### src/rtl/nibble_pack_if.sv
// Nibble stream in, two word banks out, each with its own valid/ready pair.
interface nibble_pack_if #(
  parameter int DATA_WIDTH = 32
);
  logic [3:0]            DATA_IN;
  logic                  VALID_IN;
  logic                  READY_IN;
  logic                  FLUSH;
  logic [3:0]            NIBBLE_CNT;
  logic [DATA_WIDTH-1:0] DATA_A;
  logic                  VALID_A;
  logic                  READY_A;
  logic [DATA_WIDTH-1:0] DATA_B;
  logic                  VALID_B;
  logic                  READY_B;

  // Source of nibbles and consumer of both banks.
  modport master (
    output DATA_IN, VALID_IN, FLUSH, READY_A, READY_B,
    input  READY_IN, NIBBLE_CNT, DATA_A, VALID_A, DATA_B, VALID_B
  );

  // The packer itself.
  modport slave (
    input  DATA_IN, VALID_IN, FLUSH, READY_A, READY_B,
    output READY_IN, NIBBLE_CNT, DATA_A, VALID_A, DATA_B, VALID_B
  );
endinterface

### src/rtl/nibble_pack.sv
// Rebuilds DATA_WIDTH-bit words from a 4-bit nibble stream, most-significant
// nibble first, and hands completed words to banks A and B in strict
// alternation. A word that cannot be delivered parks in HOLD until its bank frees.
module nibble_pack #(
  parameter int NIBBLES    = 8,
  parameter int DATA_WIDTH = 32
) (
  input  logic          CLK,
  input  logic          RESET,
  nibble_pack_if.slave  bus
);

  typedef enum logic {FILL, HOLD} state_t;

  state_t                state_q;
  logic                  ptr_q;      // 0: next word goes to A, 1: to B
  logic [DATA_WIDTH-1:0] shreg_q;
  logic [3:0]            cnt_q;
  logic [DATA_WIDTH-1:0] data_a_q;
  logic [DATA_WIDTH-1:0] data_b_q;
  logic                  vld_a_q;
  logic                  vld_b_q;

  logic                  ready_in;
  logic                  accept;
  logic [3:0]            cnt_inc;
  logic [DATA_WIDTH-1:0] word_nxt;
  logic                  complete;
  logic                  tgt_free;
  logic                  load;
  logic                  load_a;
  logic                  load_b;

  // State decode; masked while RESET is high so nothing is taken mid-clear.
  assign ready_in = (state_q == FILL) && !RESET;
  assign accept   = bus.VALID_IN && ready_in;
  assign cnt_inc  = cnt_q + {3'b000, accept};

  // Drop an accepted nibble into its slot; unfilled low nibbles stay zero.
  always_comb begin
    word_nxt = shreg_q;
    for (int k = 0; k < NIBBLES; k++) begin
      if (accept && (cnt_q == 4'(k)))
        word_nxt[DATA_WIDTH-1-4*k -: 4] = bus.DATA_IN;
    end
  end

  // A nibble arriving with FLUSH joins the word before it closes.
  assign complete = (state_q == FILL) &&
                    ((accept && (cnt_q == 4'(NIBBLES-1))) ||
                     (bus.FLUSH && (cnt_inc != 4'd0)));

  // Target bank is free if empty or being drained on this same edge.
  assign tgt_free = ptr_q ? (!vld_b_q || bus.READY_B)
                          : (!vld_a_q || bus.READY_A);
  assign load     = (complete || (state_q == HOLD)) && tgt_free;
  assign load_a   = load && !ptr_q;
  assign load_b   = load &&  ptr_q;

  // FSM, assembly register, counter and both output banks.
  always_ff @(posedge CLK) begin
    if (RESET) begin
      state_q  <= FILL;
      ptr_q    <= 1'b0;
      shreg_q  <= '0;
      cnt_q    <= 4'd0;
      data_a_q <= '0;
      data_b_q <= '0;
      vld_a_q  <= 1'b0;
      vld_b_q  <= 1'b0;
    end else begin
      case (state_q)
        FILL:    if (complete && !tgt_free) state_q <= HOLD;
        HOLD:    if (tgt_free)              state_q <= FILL;
        default:                            state_q <= FILL;
      endcase

      // While a word is parked the counter freezes with it.
      if (load) begin
        shreg_q <= '0;
        cnt_q   <= 4'd0;
        ptr_q   <= ~ptr_q;
      end else if (complete) begin
        shreg_q <= word_nxt;
      end else if (accept) begin
        shreg_q <= word_nxt;
        cnt_q   <= cnt_inc;
      end

      // A fresh load wins over a same-edge drain, keeping VALID high.
      if (load_a) begin
        data_a_q <= word_nxt;
        vld_a_q  <= 1'b1;
      end else if (vld_a_q && bus.READY_A) begin
        vld_a_q  <= 1'b0;
      end

      if (load_b) begin
        data_b_q <= word_nxt;
        vld_b_q  <= 1'b1;
      end else if (vld_b_q && bus.READY_B) begin
        vld_b_q  <= 1'b0;
      end
    end
  end

  assign bus.READY_IN   = ready_in;
  assign bus.NIBBLE_CNT = cnt_q;
  assign bus.DATA_A     = data_a_q;
  assign bus.VALID_A    = vld_a_q;
  assign bus.DATA_B     = data_b_q;
  assign bus.VALID_B    = vld_b_q;

endmodule

### src/flat_wrapper.sv
// flat-port wrapper written by rule: the top's interface ports become plain ports
module nibble_pack_flat 
#(
  parameter int NIBBLES    = 8,
  parameter int DATA_WIDTH = 32
)
  (CLK, RESET, bus_DATA_IN, bus_VALID_IN, bus_FLUSH, bus_READY_A, bus_READY_B, bus_READY_IN, bus_NIBBLE_CNT, bus_DATA_A, bus_VALID_A, bus_DATA_B, bus_VALID_B);
  nibble_pack_if #(.DATA_WIDTH(DATA_WIDTH)) bus_i ();
  input  logic CLK;
  input  logic RESET;
  input wire logic [$bits(bus_i.DATA_IN)-1:0] bus_DATA_IN;
  input wire logic [$bits(bus_i.VALID_IN)-1:0] bus_VALID_IN;
  input wire logic [$bits(bus_i.FLUSH)-1:0] bus_FLUSH;
  input wire logic [$bits(bus_i.READY_A)-1:0] bus_READY_A;
  input wire logic [$bits(bus_i.READY_B)-1:0] bus_READY_B;
  output wire logic [$bits(bus_i.READY_IN)-1:0] bus_READY_IN;
  output wire logic [$bits(bus_i.NIBBLE_CNT)-1:0] bus_NIBBLE_CNT;
  output wire logic [$bits(bus_i.DATA_A)-1:0] bus_DATA_A;
  output wire logic [$bits(bus_i.VALID_A)-1:0] bus_VALID_A;
  output wire logic [$bits(bus_i.DATA_B)-1:0] bus_DATA_B;
  output wire logic [$bits(bus_i.VALID_B)-1:0] bus_VALID_B;
  assign bus_i.DATA_IN = bus_DATA_IN;
  assign bus_i.VALID_IN = bus_VALID_IN;
  assign bus_i.FLUSH = bus_FLUSH;
  assign bus_i.READY_A = bus_READY_A;
  assign bus_i.READY_B = bus_READY_B;
  assign bus_READY_IN = bus_i.READY_IN;
  assign bus_NIBBLE_CNT = bus_i.NIBBLE_CNT;
  assign bus_DATA_A = bus_i.DATA_A;
  assign bus_VALID_A = bus_i.VALID_A;
  assign bus_DATA_B = bus_i.DATA_B;
  assign bus_VALID_B = bus_i.VALID_B;
  nibble_pack #(.NIBBLES(NIBBLES), .DATA_WIDTH(DATA_WIDTH)) u_core (.CLK(CLK), .RESET(RESET), .bus(bus_i));
endmodule
### config.mk
export PLATFORM = ihp-sg13g2
export DESIGN_NAME = nibble_pack_flat
export DESIGN_NICKNAME = d
export VERILOG_FILES = /design/src/rtl/nibble_pack_if.sv /design/src/rtl/nibble_pack.sv /design/src/flat_wrapper.sv
export SDC_FILE = /design/constraint.sdc
export NUM_CORES = 1
export LEC_CHECK = 0
export BUFFER_PORTS_ARGS = -buffer_cell sg13g2_buf_2
export CORE_MARGIN = 30
export CORE_UTILIZATION = 40
export CTS_BUF_LIST = sg13g2_buf_4
export CTS_CLUSTER_DIAMETER = 150
export DETAILED_ROUTE_END_ITERATION = 12
export PLACE_DENSITY = 0.65
export REMOVE_ABC_BUFFERS = 1
export SYNTH_ARGS = -nofsm -noshare
export SYNTH_HDL_FRONTEND = slang
export SYNTH_SLANG_ARGS = --single-unit
### constraint.sdc
create_clock -name CLK -period 1.2 [get_ports CLK]
set_input_delay 0 -clock CLK [delete_from_list [all_inputs] [get_ports CLK]]
set_output_delay 0 -clock CLK [all_outputs]
set_load 0.02 [all_outputs]
==> results.txt, run 1 <==
Hold WC Path Type: in -> reg
Power per cell area: 556 nW/µm²
Clock Latency Late Sink: 0.31 ns
Number of global-route vias before repair: 3,814
Synth Instances: 439
Post-route setup slack: -0.0928 ns
Switch Pwr: 0.00101 W
Initial drt markers: 117
Initial antenna violation count: 0
Comb pwr share: 6.2%
R2r setup slk: -0.09 ns
Largest fanout on the critical path: 4
CTS tree: done
Slew @ Worst Pin: 0.203 ns
Rel. slew slack: 91.9%
Largest net degree at the start of global routing: 17
Nets: 692
Flop pwr share: 73.1%
Register bit total from synthesis: 104
Gpl congestion: 0.517
Crit path DAT: 1.48 ns
Setup CP Type: reg -> reg
Die Ht: 212 µm
Max Slew Vio Count: 0
Hold violation total from the final report: 0
Fin crit share: 108%
# setup viols final: 77
Drt via density: 5.19
Top-area cell type share of the netlist area: 55.4%
DR pass1 iterations: 4
Worst slack, placed: -0.123 ns
CP required: 1.39 ns
Clock-pin slew on the worst setup and hold paths: 0.05 ns
Post-Route WL: 18.3 mm
# fillers: 1,318
Pint: 0.00542 W
Global-route track usage on Metal4: 0%
Synth area leaders: dfrbpq_1 55%, mux2_1 18%, nor2b_1 9.7%, and2_1 2.6%, buf_8 2.1%
Cell taking the most area after synthesis: dfrbpq_1
Failing checks: max-fanout violations, negative setup slack
Full die area: 44,800 µm²
TritonCTS buffer count: 17
Core area: 22,900 µm²
TAP cells: 0
Clock Sinks: 104
Switching part of the total power: 15.7%
Setup Skew: 0.00972 ns
Run status: finished with violations
Clk buf depth: 2
Element type at the critical path end: flip-flop
Max Clk Rate: 0.774 GHz
Total grt overflow: 0
MaxCap Viol Count: 0
Drt drc: 0
DRT antenna net count: 0
GRT busiest layer: Metal2
Top-count cell post-synth: dfrbpq_1
ANT cells: 0
Initial Util: 40.2%
Fraction of layout cells with a size suffix above 1: 23.5%
Synth warnings: 1
Die width: 212 µm
Clock root buffer: buf_4
First-pass GRT wire length: 27.7 mm
P&R area growth vs syn: 25.8%
Family with the most delay on the worst path: simple AND/OR/NAND/NOR gates
Htree depth: 4
# rows: 40
Max-fanout violation count: 1
DP Cell Count: 653
Minimum clock period: 1.29 ns
Clk pwr share: 20.7%
DR vias: 3,570
PortBufs: 80
Synth top cells by count: 104 x dfrbpq_1, 98 x nor2b_1, 89 x mux2_1, 26 x and2_1, 24 x buf_1
Ys flop type: dfrbpq_1
Routed length per instance: 26.5 µm
Max stage delay on crit path: 0.20 ns
HPWL Detailed: 14.1 mm
RSZ-0062 raised after global routing: yes
Post-synth cell types: 32
Ports: 81
Worst Path Buf+Inv: 2
Metal3 usage: 9.23%
Sequential share of the synthesized area: 55.4%
Crit path cell chain: or2_1 -> or4_1 -> and3_1 -> o21ai_1 -> buf_2 -> buf_4 -> mux2_1
CP max-delay cell: or4_1
Post-Syn Area per Cell: 20.9 µm²
Metal2 usage: 13.3%
Netlist Area Pre-Place: 9190 µm²
CP Launch Type: flip-flop
Lkg Pwr: 768 nW
Worst hold slack: 0.0200 ns
GRT Util Overall: 5.53%
Max VDD drop: 6.34 mV
Non-Filler Instances: 688
Power, Total: 0.00642 W
## per-stage QoR
| step | utilization (%) | instance area [µm²] | setup TNS (ns) |
|---|---|---|---|
| floorplan | - | 9390 | -97.30 |
| global placement | 47.8 | 10900 | -4.45 |
| detailed placement | 47.8 | 10900 | -6.39 |
| CTS | 49.7 | 11400 | -5.15 |
| global route | 50.6 | 11600 | -11.15 |
| finish | 50.6 | 11600 | -4.64 |
## cell families (layout without fill, tap and decap cells)
logic type | after synthesis | count (layout) | synth area share [%]
xor+xnor | 2 | 2 | 0.316
mux | 89 | 89 | 17.6
buf+inv | 43 | 189 | 6.18
simple gates | 180 | 180 | 18.2
compound gates | 20 | 20 | 2.23
flops | 104 | 104 | 55.4
other cells | 1 | 104 | 0.0790
## worst paths after layout
path | start | end | depth (start not counted)
worst max-delay path | u_core.state_q$_SDFF_PP0_ | u_core.bus.DATA_A[6]$_SDFFE_PP0P_ | 7
worst min-delay path | bus_FLUSH | u_core.bus.NIBBLE_CNT[2]$_SDFFE_PP0P_ | 4
worst max register to register | u_core.state_q$_SDFF_PP0_ | u_core.bus.DATA_A[6]$_SDFFE_PP0P_ | 7
worst min register to register | u_core.bus.VALID_A$_SDFFE_PP0P_ | u_core.bus.VALID_A$_SDFFE_PP0P_ | 2
## layer usage
metal   part of all wire, %  wire (µm)
Metal2                   53       9750
Metal3                   45       8300
Metal4                  1.2        216
Metal5                    0          0
## what timing repair did
| item | 4_1_cts | 5_1_grt |
|---|---|---|
| gates resized for setup | 14 | 28 |
| setup buffers | 3 | 6 |
| pin swaps | 3 | 7 |
| setup endpoints to repair | 94 | 104 |
| hold buffers | 2 | 0 |
| endpoints found under the hold margin | 3 | 0 |
## sequential cells by signal (all words and copies together) (netlist names)
register	flops
u_core.shreg_q	32
u_core.bus.VALID_B	1
u_core.bus.VALID_A	1
u_core.state_q	1
u_core.bus.DATA_A	32
u_core.bus.NIBBLE_CNT	4
u_core.ptr_q	1
u_core.bus.DATA_B	32
## cell type report
type	instances	area (µm²)	area share [%]
Sequential cell	104	5100	44.1
Multi-Input combinational cell	291	3600	31.2
Timing Repair Buffer	160	1780	15.4
Tie cell	104	755	6.53
Clock buffer	17	247	2.14
Clock inverter	8	43.5	0.377
Inverter	4	27.2	0.235
## cells in the final DEF, fill, tap and decap left out, drive strengths merged
master / instances
a221oi: 1
dlygate4sd3: 2
dfrbpq: 104
xor2: 1
nand3b: 3
nand2b: 11
nor2b: 98
xnor2: 1
a21oi: 11
and2: 26
nand3: 6
tiehi: 104
a22oi: 1
or2: 3
or4: 2
inv: 12
o21ai: 4
nor3: 3
nor4: 4
nor2: 7
buf: 175
and3: 1
and4: 1
a21o: 3
nand2: 10
nand4: 5
mux2: 89
## power by group through the flow
stage | logic [W] | clock network, W | registers, W
after global placement | 0.000351 | 0 | 0.00477
final | 0.000397 | 0.00133 | 0.00470
after global routing | 0.000433 | 0.00150 | 0.00468
after floorplan | 0.000190 | 0 | 0.00477
after detailed placement | 0.000356 | 0 | 0.00477
after CTS | 0.000372 | 0.00137 | 0.00469
## worst min-delay path: cells and delay by family
family | cells | cell delay (ns)
simple gates | 2 | 0.10
buf+inv | 1 | 0.09
compound gates | 1 | 0.11
No activity file was read; power rests on OpenSTA's default activity.
==> inputs of run 2 (changes only) <==
--- a/config.mk
+++ b/config.mk
@@ -5,14 +5,15 @@
 export SDC_FILE = /design/constraint.sdc
 export NUM_CORES = 1
 export LEC_CHECK = 0
-export BUFFER_PORTS_ARGS = -buffer_cell sg13g2_buf_2
 export CORE_MARGIN = 30
 export CORE_UTILIZATION = 40
 export CTS_BUF_LIST = sg13g2_buf_4
 export CTS_CLUSTER_DIAMETER = 150
 export DETAILED_ROUTE_END_ITERATION = 12
-export PLACE_DENSITY = 0.65
+export DONT_BUFFER_PORTS = 1
+export PLACE_DENSITY = 0.61
 export REMOVE_ABC_BUFFERS = 1
+export SLEW_MARGIN = 40
 export SYNTH_ARGS = -nofsm -noshare
 export SYNTH_HDL_FRONTEND = slang
 export SYNTH_SLANG_ARGS = --single-unit
==> results.txt, run 2 (synthesized netlist as in run 1, its figures left out) <==
MaxCap Viol Count: 0 (unchanged)
Family with the most delay on the worst path: buffers and inverters (was simple AND/OR/NAND/NOR gates)
Max VDD drop: 5.52 mV (was 6.34 mV)
RR Endpoint: u_core.bus.DATA_B[12]$_SDFFE_PP0P_ (was u_core.bus.DATA_A[6]$_SDFFE_PP0P_)
Worst slack, placed: -0.108 ns (was -0.123 ns)
CP Capture Point: u_core.bus.DATA_B[12]$_SDFFE_PP0P_ (was u_core.bus.DATA_A[6]$_SDFFE_PP0P_)
R2r setup slk: -0.13 ns (was -0.09 ns)
# setup viols final: 98 (was 77)
Die Ht: 212 µm (unchanged)
HPWL Detailed: 12.7 mm (was 14.1 mm)
Clock root buffer: buf_4 (unchanged)
Hold violation total from the final report: 0 (unchanged)
TritonCTS buffer count: 17 (unchanged)
DRT antenna net count: 0 (unchanged)
Gpl congestion: 0.521 (was 0.517)
Post-Route WL: 19.1 mm (was 18.3 mm)
P&R area growth vs syn: 29.5% (was 25.8%)
Switching part of the total power: 14.9% (was 15.7%)
Fin crit share: 111% (was 108%)
Final non-filler cell area: 11,900 µm² (was 11,600 µm²)
Seq. cell area: 5100 µm² (unchanged)
Run status: finished with violations (unchanged)
Clk buf depth: 2 (unchanged)
Initial Util: 40.2% (unchanged)
RSZ-0062 raised after global routing: yes (unchanged)
Commonest cells after routing, fill and taps aside: 104 x tiehi, 101 x dfrbpq_1, 98 x nor2b_1 (was 104 x tiehi, 101 x dfrbpq_1, 94 x buf_2)
Clock Latency Late Sink: 0.30 ns (was 0.31 ns)
First-pass GRT wire length: 28.5 mm (was 27.7 mm)
Comb pwr share: 6.3% (was 6.2%)
Nets: 670 (was 692)
Element type at the critical path end: flip-flop (unchanged)
Full die area: 44,800 µm² (unchanged)
Drt drc: 0 (unchanged)
Failing checks: max-fanout violations, negative setup slack (unchanged)
Non-Filler Instances: 666 (was 688)
CP max-delay cell: dfrbpq_1 (was or4_1)
Hold WC Path Type: in -> reg (unchanged)
# fillers: 1,283 (was 1,318)
Setup TNS Final: -7.76 ns (was -4.64 ns)
Reg2Reg Depth: 9 (was 7)
Ports: 81 (unchanged)
Area after DPL: 10,100 µm² (was 10,900 µm²)
Drt via density: 5.29 (was 5.19)
Worst Path Buf+Inv: 4 (was 2)
Flop pwr share: 73.6% (was 73.1%)
Setup CP Type: reg -> reg (unchanged)
Fraction of layout cells with a size suffix above 1: 11.4% (was 23.5%)
Max-fanout violation count: 1 (unchanged)
Clock-pin slew on the worst setup and hold paths: 0.05 ns (about the same)
CP startpoint: u_core.state_q$_SDFF_PP0_ (unchanged)
DR pass1 iterations: 4 (unchanged)
Htree depth: 4 (unchanged)
Crit path DAT: 1.51 ns (was 1.48 ns)
Post-route setup slack: -0.127 ns (was -0.0928 ns)
Max stage delay on crit path: 0.18 ns (was 0.20 ns)
CP Depth: 9 (was 7)
Slew @ Worst Pin: 0.281 ns (was 0.203 ns)
CTS tree: done (unchanged)
Number of global-route vias before repair: 3,836 (was 3,814)
Crit path cell chain: or2_1 -> buf_4 -> o21ai_1 -> and3_1 -> o21ai_1 -> buf_2 -> buf_8 -> buf_8 -> mux2_1 (was or2_1 -> or4_1 -> and3_1 -> o21ai_1 -> buf_2 -> buf_4 -> mux2_1)
Hold Crit Depth: 4 (unchanged)
Setup Skew: 0.00450 ns (was 0.00972 ns)
CP Launch Type: flip-flop (unchanged)
TAP cells: 0 (unchanged)
Largest net degree at the start of global routing: 57 (was 17)
Switch Pwr: 0.000951 W (was 0.00101 W)
PortBufs: 0 (was 80)
Clk pwr share: 20.2% (was 20.7%)
Most common cell after layout, fill and taps aside: tiehi (unchanged)
Total grt overflow: 0 (unchanged)
DR vias: 3,521 (was 3,570)
Clock Sinks: 104 (unchanged)
CP required: 1.39 ns (about the same)
Routed length per instance: 28.7 µm (was 26.5 µm)
Multi-input logic area: 3570 µm² (was 3600 µm²)
Initial antenna violation count: 0 (unchanged)
Core area: 22,900 µm² (unchanged)
DP Cell Count: 556 (was 653)
GRT Util Overall: 5.76% (was 5.53%)
Max Slew Vio Count: 0 (unchanged)
Minimum clock period: 1.33 ns (was 1.29 ns)
Worst r2r src: u_core.state_q$_SDFF_PP0_ (unchanged)
Largest fanout on the critical path: 6 (was 4)
Power per cell area: 537 nW/µm² (was 556 nW/µm²)
ANT cells: 0 (unchanged)
Pint: 0.00544 W (was 0.00542 W)
Max Clk Rate: 0.754 GHz (was 0.774 GHz)
Rel. slew slack: 88.8% (was 91.9%)
Lkg Pwr: 756 nW (was 768 nW)
Initial drt markers: 129 (was 117)
# rows: 40 (unchanged)
Die width: 212 µm (unchanged)
[run 2: power groups by stage]
stage | clock network (W) | registers [W] | logic (W)
after floorplan | 0 | 0.00477 | 0.000190
after global placement | 0 | 0.00477 | 0.000273
after detailed placement | 0 | 0.00477 | 0.000274
after CTS | 0.00134 | 0.00470 | 0.000387
after global routing | 0.00146 | 0.00469 | 0.000434
final | 0.00129 | 0.00470 | 0.000402
[run 2: layout make-up]
type | instances | share of cell area, %
Sequential cell | 104 | 42.9
Multi-Input combinational cell | 291 | 30.0
Timing Repair Buffer | 138 | 18.1
Tie cell | 104 | 6.34
Clock buffer | 17 | 2.07
Clock inverter | 8 | 0.366
Inverter | 4 | 0.229
[run 2: layer usage]
layer   track usage, %  part of all wire [%]  vias to the layer above  wire, µm
Metal1               -                     -                     1884         -
Metal3            9.96                    48                       46      9130
Metal4               0                   1.1                        0       218
Metal5               0                     0                        -         0
Metal2            13.4                    51                     1591      9780
[run 2: what timing repair did]
item,CTS,global route
setup buffers,10,3
endpoints found under the setup margin,97,100
endpoints found under the hold margin,97,1
hold buffers,69,1
pin swaps,8,5
resized for setup,28,13
[run 2: tightest hold or removal path, stage by stage]
cell	delay, ns
a21o_1	0.07
nand3_1	0.04
a22oi_1	0.12
nor2_1	0.08
[run 2: per-stage QoR]
step,utilization [%],hold WS [ns],total power (W)
after detailed placement,44.1,0.144,0.00505
after global routing,52.0,0.0725,0.00659
final,52.0,0.0748,0.00639
after global placement,44.1,0.146,0.00504
after CTS,51.5,0.00140,0.00643
after floorplan,-,0.0527,0.00496
[run 2: worst min path at each step]
stage	start	endpoint	slack (ns)
6_report	bus_FLUSH	u_core.bus.NIBBLE_CNT[2]$_SDFFE_PP0P_	0.07
5_1_grt	bus_FLUSH	u_core.bus.NIBBLE_CNT[1]$_SDFFE_PP0P_	0.07
4_1_cts	bus_DATA_IN[3]	u_core.shreg_q[11]$_SDFFE_PP0P_	0.001
3_5_place_dp	RESET	u_core.bus.VALID_A$_SDFFE_PP0P_	0.14
3_3_place_gp	RESET	u_core.bus.VALID_A$_SDFFE_PP0P_	0.15
2_1_floorplan	RESET	u_core.bus.VALID_A$_SDFFE_PP0P_	0.05
==> inputs of run 3 (changes only) <==
--- a/config.mk
+++ b/config.mk
@@ -5,13 +5,14 @@
 export SDC_FILE = /design/constraint.sdc
 export NUM_CORES = 1
 export LEC_CHECK = 0
-export CORE_MARGIN = 30
+export ABC_AREA = 1
+export CORE_MARGIN = 20
 export CORE_UTILIZATION = 40
 export CTS_BUF_LIST = sg13g2_buf_4
 export CTS_CLUSTER_DIAMETER = 150
 export DETAILED_ROUTE_END_ITERATION = 12
 export DONT_BUFFER_PORTS = 1
-export PLACE_DENSITY = 0.61
+export PLACE_DENSITY = 0.6
 export REMOVE_ABC_BUFFERS = 1
 export SLEW_MARGIN = 40
 export SYNTH_ARGS = -nofsm -noshare
==> results.txt, run 3 <==
Post-synth cell types: 22 (was 32)
Hold EP: u_core.bus.DATA_A[1]$_SDFFE_PP0P_ (was u_core.bus.NIBBLE_CNT[2]$_SDFFE_PP0P_)
Routed length per instance: 23.5 µm (was 28.7 µm)
Post-Route WL: 18.7 mm (was 19.1 mm)
Element type at the critical path end: flip-flop (unchanged)
Clk buf depth: 2 (unchanged)
Crit path DAT: 1.64 ns (was 1.51 ns)
Synth area leaders: dfrbpq_1 53%, nand3_1 6.5%, nand2b_1 6.4%, nand2_1 5.5%, buf_8 4.5% (was dfrbpq_1 55%, mux2_1 18%, nor2b_1 9.7%, and2_1 2.6%, buf_8 2.1%)
Initial drt markers: 195 (was 129)
Power per cell area: 601 nW/µm² (was 537 nW/µm²)
Clock root buffer: buf_4 (unchanged)
PortBufs: 0 (unchanged)
Top-count cell post-synth: dfrbpq_1 (unchanged)
TritonCTS buffer count: 17 (unchanged)
Minimum clock period: 1.46 ns (was 1.33 ns)
Gpl congestion: 0.498 (was 0.521)
Die Ht: 194 µm (was 212 µm)
CTS tree: done (unchanged)
Clock-pin slew on the worst setup and hold paths: 0.05 ns (about the same)
Setup Skew: 0.00864 ns (was 0.00450 ns)
Fin crit share: 121% (was 111%)
R2r setup slk: -0.26 ns (was -0.13 ns)
Largest family of logic cells by synthesized area: simple AND/OR/NAND/NOR gates (unchanged)
Ports: 81 (unchanged)
Post-synthesis xor/xnor area fraction: 0.457% (was 0.316%)
ANT cells: 0 (unchanged)
Register bit total from synthesis: 104 (unchanged)
Worst r2r src: u_core.state_q$_SDFF_PP0_ (unchanged)
Multiplexer share of the synthesized area: 0% (was 17.6%)
DR vias: 4,103 (was 3,521)
Initial Util: 40.9% (was 40.2%)
Full die area: 37,800 µm² (was 44,800 µm²)
Htree depth: 4 (unchanged)
Hold violation total from the final report: 0 (unchanged)
Commonest cells after routing, fill and taps aside: 104 x tiehi, 103 x dfrbpq_1, 88 x buf_1 (was 104 x tiehi, 101 x dfrbpq_1, 98 x nor2b_1)
DR pass1 iterations: 4 (unchanged)
Hold_sp: RESET (was bus_FLUSH)
Cell taking the most area after synthesis: dfrbpq_1 (unchanged)
Core area: 23,300 µm² (was 22,900 µm²)
Number of global-route vias before repair: 4,152 (was 3,836)
Clock Latency Late Sink: 0.30 ns (about the same)
Post-Syn Area per Cell: 17.1 µm² (was 20.9 µm²)
Simple-gate share of the synthesized area: 35.0% (was 18.2%)
# rows: 40 (unchanged)
# fillers: 1,308 (was 1,283)
Post-route setup slack: -0.256 ns (was -0.127 ns)
Largest fanout on the critical path: 8 (was 6)
Max Clk Rate: 0.687 GHz (was 0.754 GHz)
Run status: finished with violations (unchanged)
Synth Instances: 558 (was 439)
Initial antenna violation count: 1 (was 0)
CP Launch Type: flip-flop (unchanged)
Max-fanout violation count: 1 (unchanged)
Sequential share of the synthesized area: 53.5% (was 55.4%)
Failing checks: max-fanout violations, negative setup slack (unchanged)
RR Endpoint: u_core.bus.DATA_A[30]$_SDFFE_PP0P_ (was u_core.bus.DATA_B[12]$_SDFFE_PP0P_)
RSZ-0062 raised after global routing: yes (unchanged)
Max VDD drop: 6.65 mV (was 5.52 mV)
Hold Crit Depth: 4 (unchanged)
DRT antenna net count: 0 (unchanged)
Max Slew Vio Count: 0 (unchanged)
Largest net degree at the start of global routing: 17 (was 57)
Most common cell after layout, fill and taps aside: tiehi (unchanged)
TAP cells: 0 (unchanged)
P&R area growth vs syn: 28.2% (was 29.5%)
Top-area cell type share of the netlist area: 53.5% (was 55.4%)
Netlist Area Pre-Place: 9530 µm² (was 9190 µm²)
Nets: 801 (was 670)
CP required: 1.38 ns (was 1.39 ns)
Synth top cells by count: 104 x dfrbpq_1, 72 x nand2_1, 68 x nand3_1, 67 x nand2b_1, 44 x nor2_1 (was 104 x dfrbpq_1, 98 x nor2b_1, 89 x mux2_1, 26 x and2_1, 24 x buf_1)
Clock Sinks: 104 (unchanged)
Hold WC Path Type: in -> reg (unchanged)
Ys flop type: dfrbpq_1 (unchanged)
Lkg Pwr: 772 nW (was 756 nW)
Drt drc: 0 (unchanged)
Total grt overflow: 0 (unchanged)
Setup CP Type: reg -> reg (unchanged)
Reg2Reg Depth: 13 (was 9)
GRT Util Overall: 6.68% (was 5.76%)
# setup viols final: 103 (was 98)
Slew @ Worst Pin: 0.286 ns (was 0.281 ns)
MaxCap Viol Count: 0 (unchanged)
Die width: 194 µm (was 212 µm)
First-pass GRT wire length: 27.9 mm (was 28.5 mm)
Worst hold slack: 0.0360 ns (was 0.0748 ns)
Rel. slew slack: 88.6% (was 88.8%)
Compound-Gate Fraction of Synth Area: 3.81% (was 2.23%)
Drt via density: 5.15 (was 5.29)
HPWL Detailed: 13.6 mm (was 12.7 mm)
Fraction of layout cells with a size suffix above 1: 24.7% (was 11.4%)
Synth warnings: 1 (unchanged)
Layout Utilization: 52.4% (was 52.0%)
## run 3: cell types whose count changed after synthesis, moves of 28 or more
cell and delta:
nor2b_1 -62, nand2_1 +62, nand2b_2 +29, nand2b_1 +56
nand3_1 +62, nor2b_2 +29, o21ai_1 +28, nor2_1 +37
mux2_1 -89
## run 3: worst max-delay path by stage
stage | startpoint | to | slack (ns) | cells past startpoint
finish | u_core.state_q$_SDFF_PP0_ | u_core.bus.DATA_A[30]$_SDFFE_PP0P_ | -0.26 | 13
floorplan | u_core.state_q$_SDFF_PP0_ | u_core.bus.DATA_A[0]$_SDFFE_PP0P_ | -1.97 | 9
global route | u_core.state_q$_SDFF_PP0_ | u_core.bus.DATA_A[2]$_SDFFE_PP0P_ | -0.34 | 12
CTS | u_core.state_q$_SDFF_PP0_ | u_core.bus.DATA_A[30]$_SDFFE_PP0P_ | -0.21 | 13
detailed placement | u_core.state_q$_SDFF_PP0_ | u_core.bus.NIBBLE_CNT[2]$_SDFFE_PP0P_ | -0.37 | 11
global placement | u_core.state_q$_SDFF_PP0_ | u_core.bus.NIBBLE_CNT[2]$_SDFFE_PP0P_ | -0.23 | 11
## run 3: power breakdown
group	internal [W]	switching (W)	total (W)
Combinational	0.000583	0.000449	0.00103
Clock	0.000539	0.000752	0.00129
Sequential	0.00488	0.000140	0.00502
Total	0.00600	0.00134	0.00734
## run 3: logic make-up (layout without fill, tap and decap cells)
logic type | after synthesis | count (layout)
xor gates and xnor gates | 3 | 3
other | 1 | 104
buffers and inverters | 50 | 186
and+or+nand+nor | 360 | 360
DFF | 104 | 104
AOI/OAI and AO/OA | 40 | 40
## run 3: critical path: stages, from the launching register on
cell and delay (ns):
dfrbpq_2 0.20, nor2_2 0.07, nand3_1 0.13, buf_2 0.12
nor2_2 0.07, nand2_2 0.06, nand3_1 0.08, buf_4 0.13
buf_8 0.07, nand2_2 0.08, buf_8 0.12, buf_16 0.08
nand2b_2 0.03, nor2b_2 0.10
## run 3: per-layer routing
metal	global-route usage (%)	vias to the layer above	wire, µm
Metal5	0	-	14
Metal4	0.0955	2	707
Metal3	11.0	92	8140
Metal2	16.2	1780	9850
Metal1	-	2229	-
## run 3: per-stage QoR
step	area, µm²	std cells	setup slack (ns)	power, W	setup TNS, ns
after floorplan	9650	621	-1.97	0.00562	-177.78
after global placement	10800	733	-0.226	0.00587	-17.44
after detailed placement	10800	733	-0.371	0.00589	-30.82
after CTS	11700	787	-0.210	0.00730	-16.05
after global routing	12200	797	-0.340	0.00762	-29.85
final	12200	797	-0.256	0.00734	-22.41
## run 3: timing repair
item | in CTS | in global routing
setup endpoints to repair | 104 | 104
pin swaps | 13 | 21
resized for setup | 36 | 80
hold endpoints to repair | 43 | 0
hold buffers | 10 | 0
setup buffers | 20 | 17
## run 3: layout make-up
class                      instances  area, µm²  share of cell area [%]
timing repair buffer             151       2050                    16.8
clock buffer                      17        247                    2.02
tie                              104        755                    6.18
clock inverter                     8       43.5                   0.357
multi-input combinational        403       3960                    32.5
sequential                       104       5100                    41.7
inverter                          10       54.4                   0.446
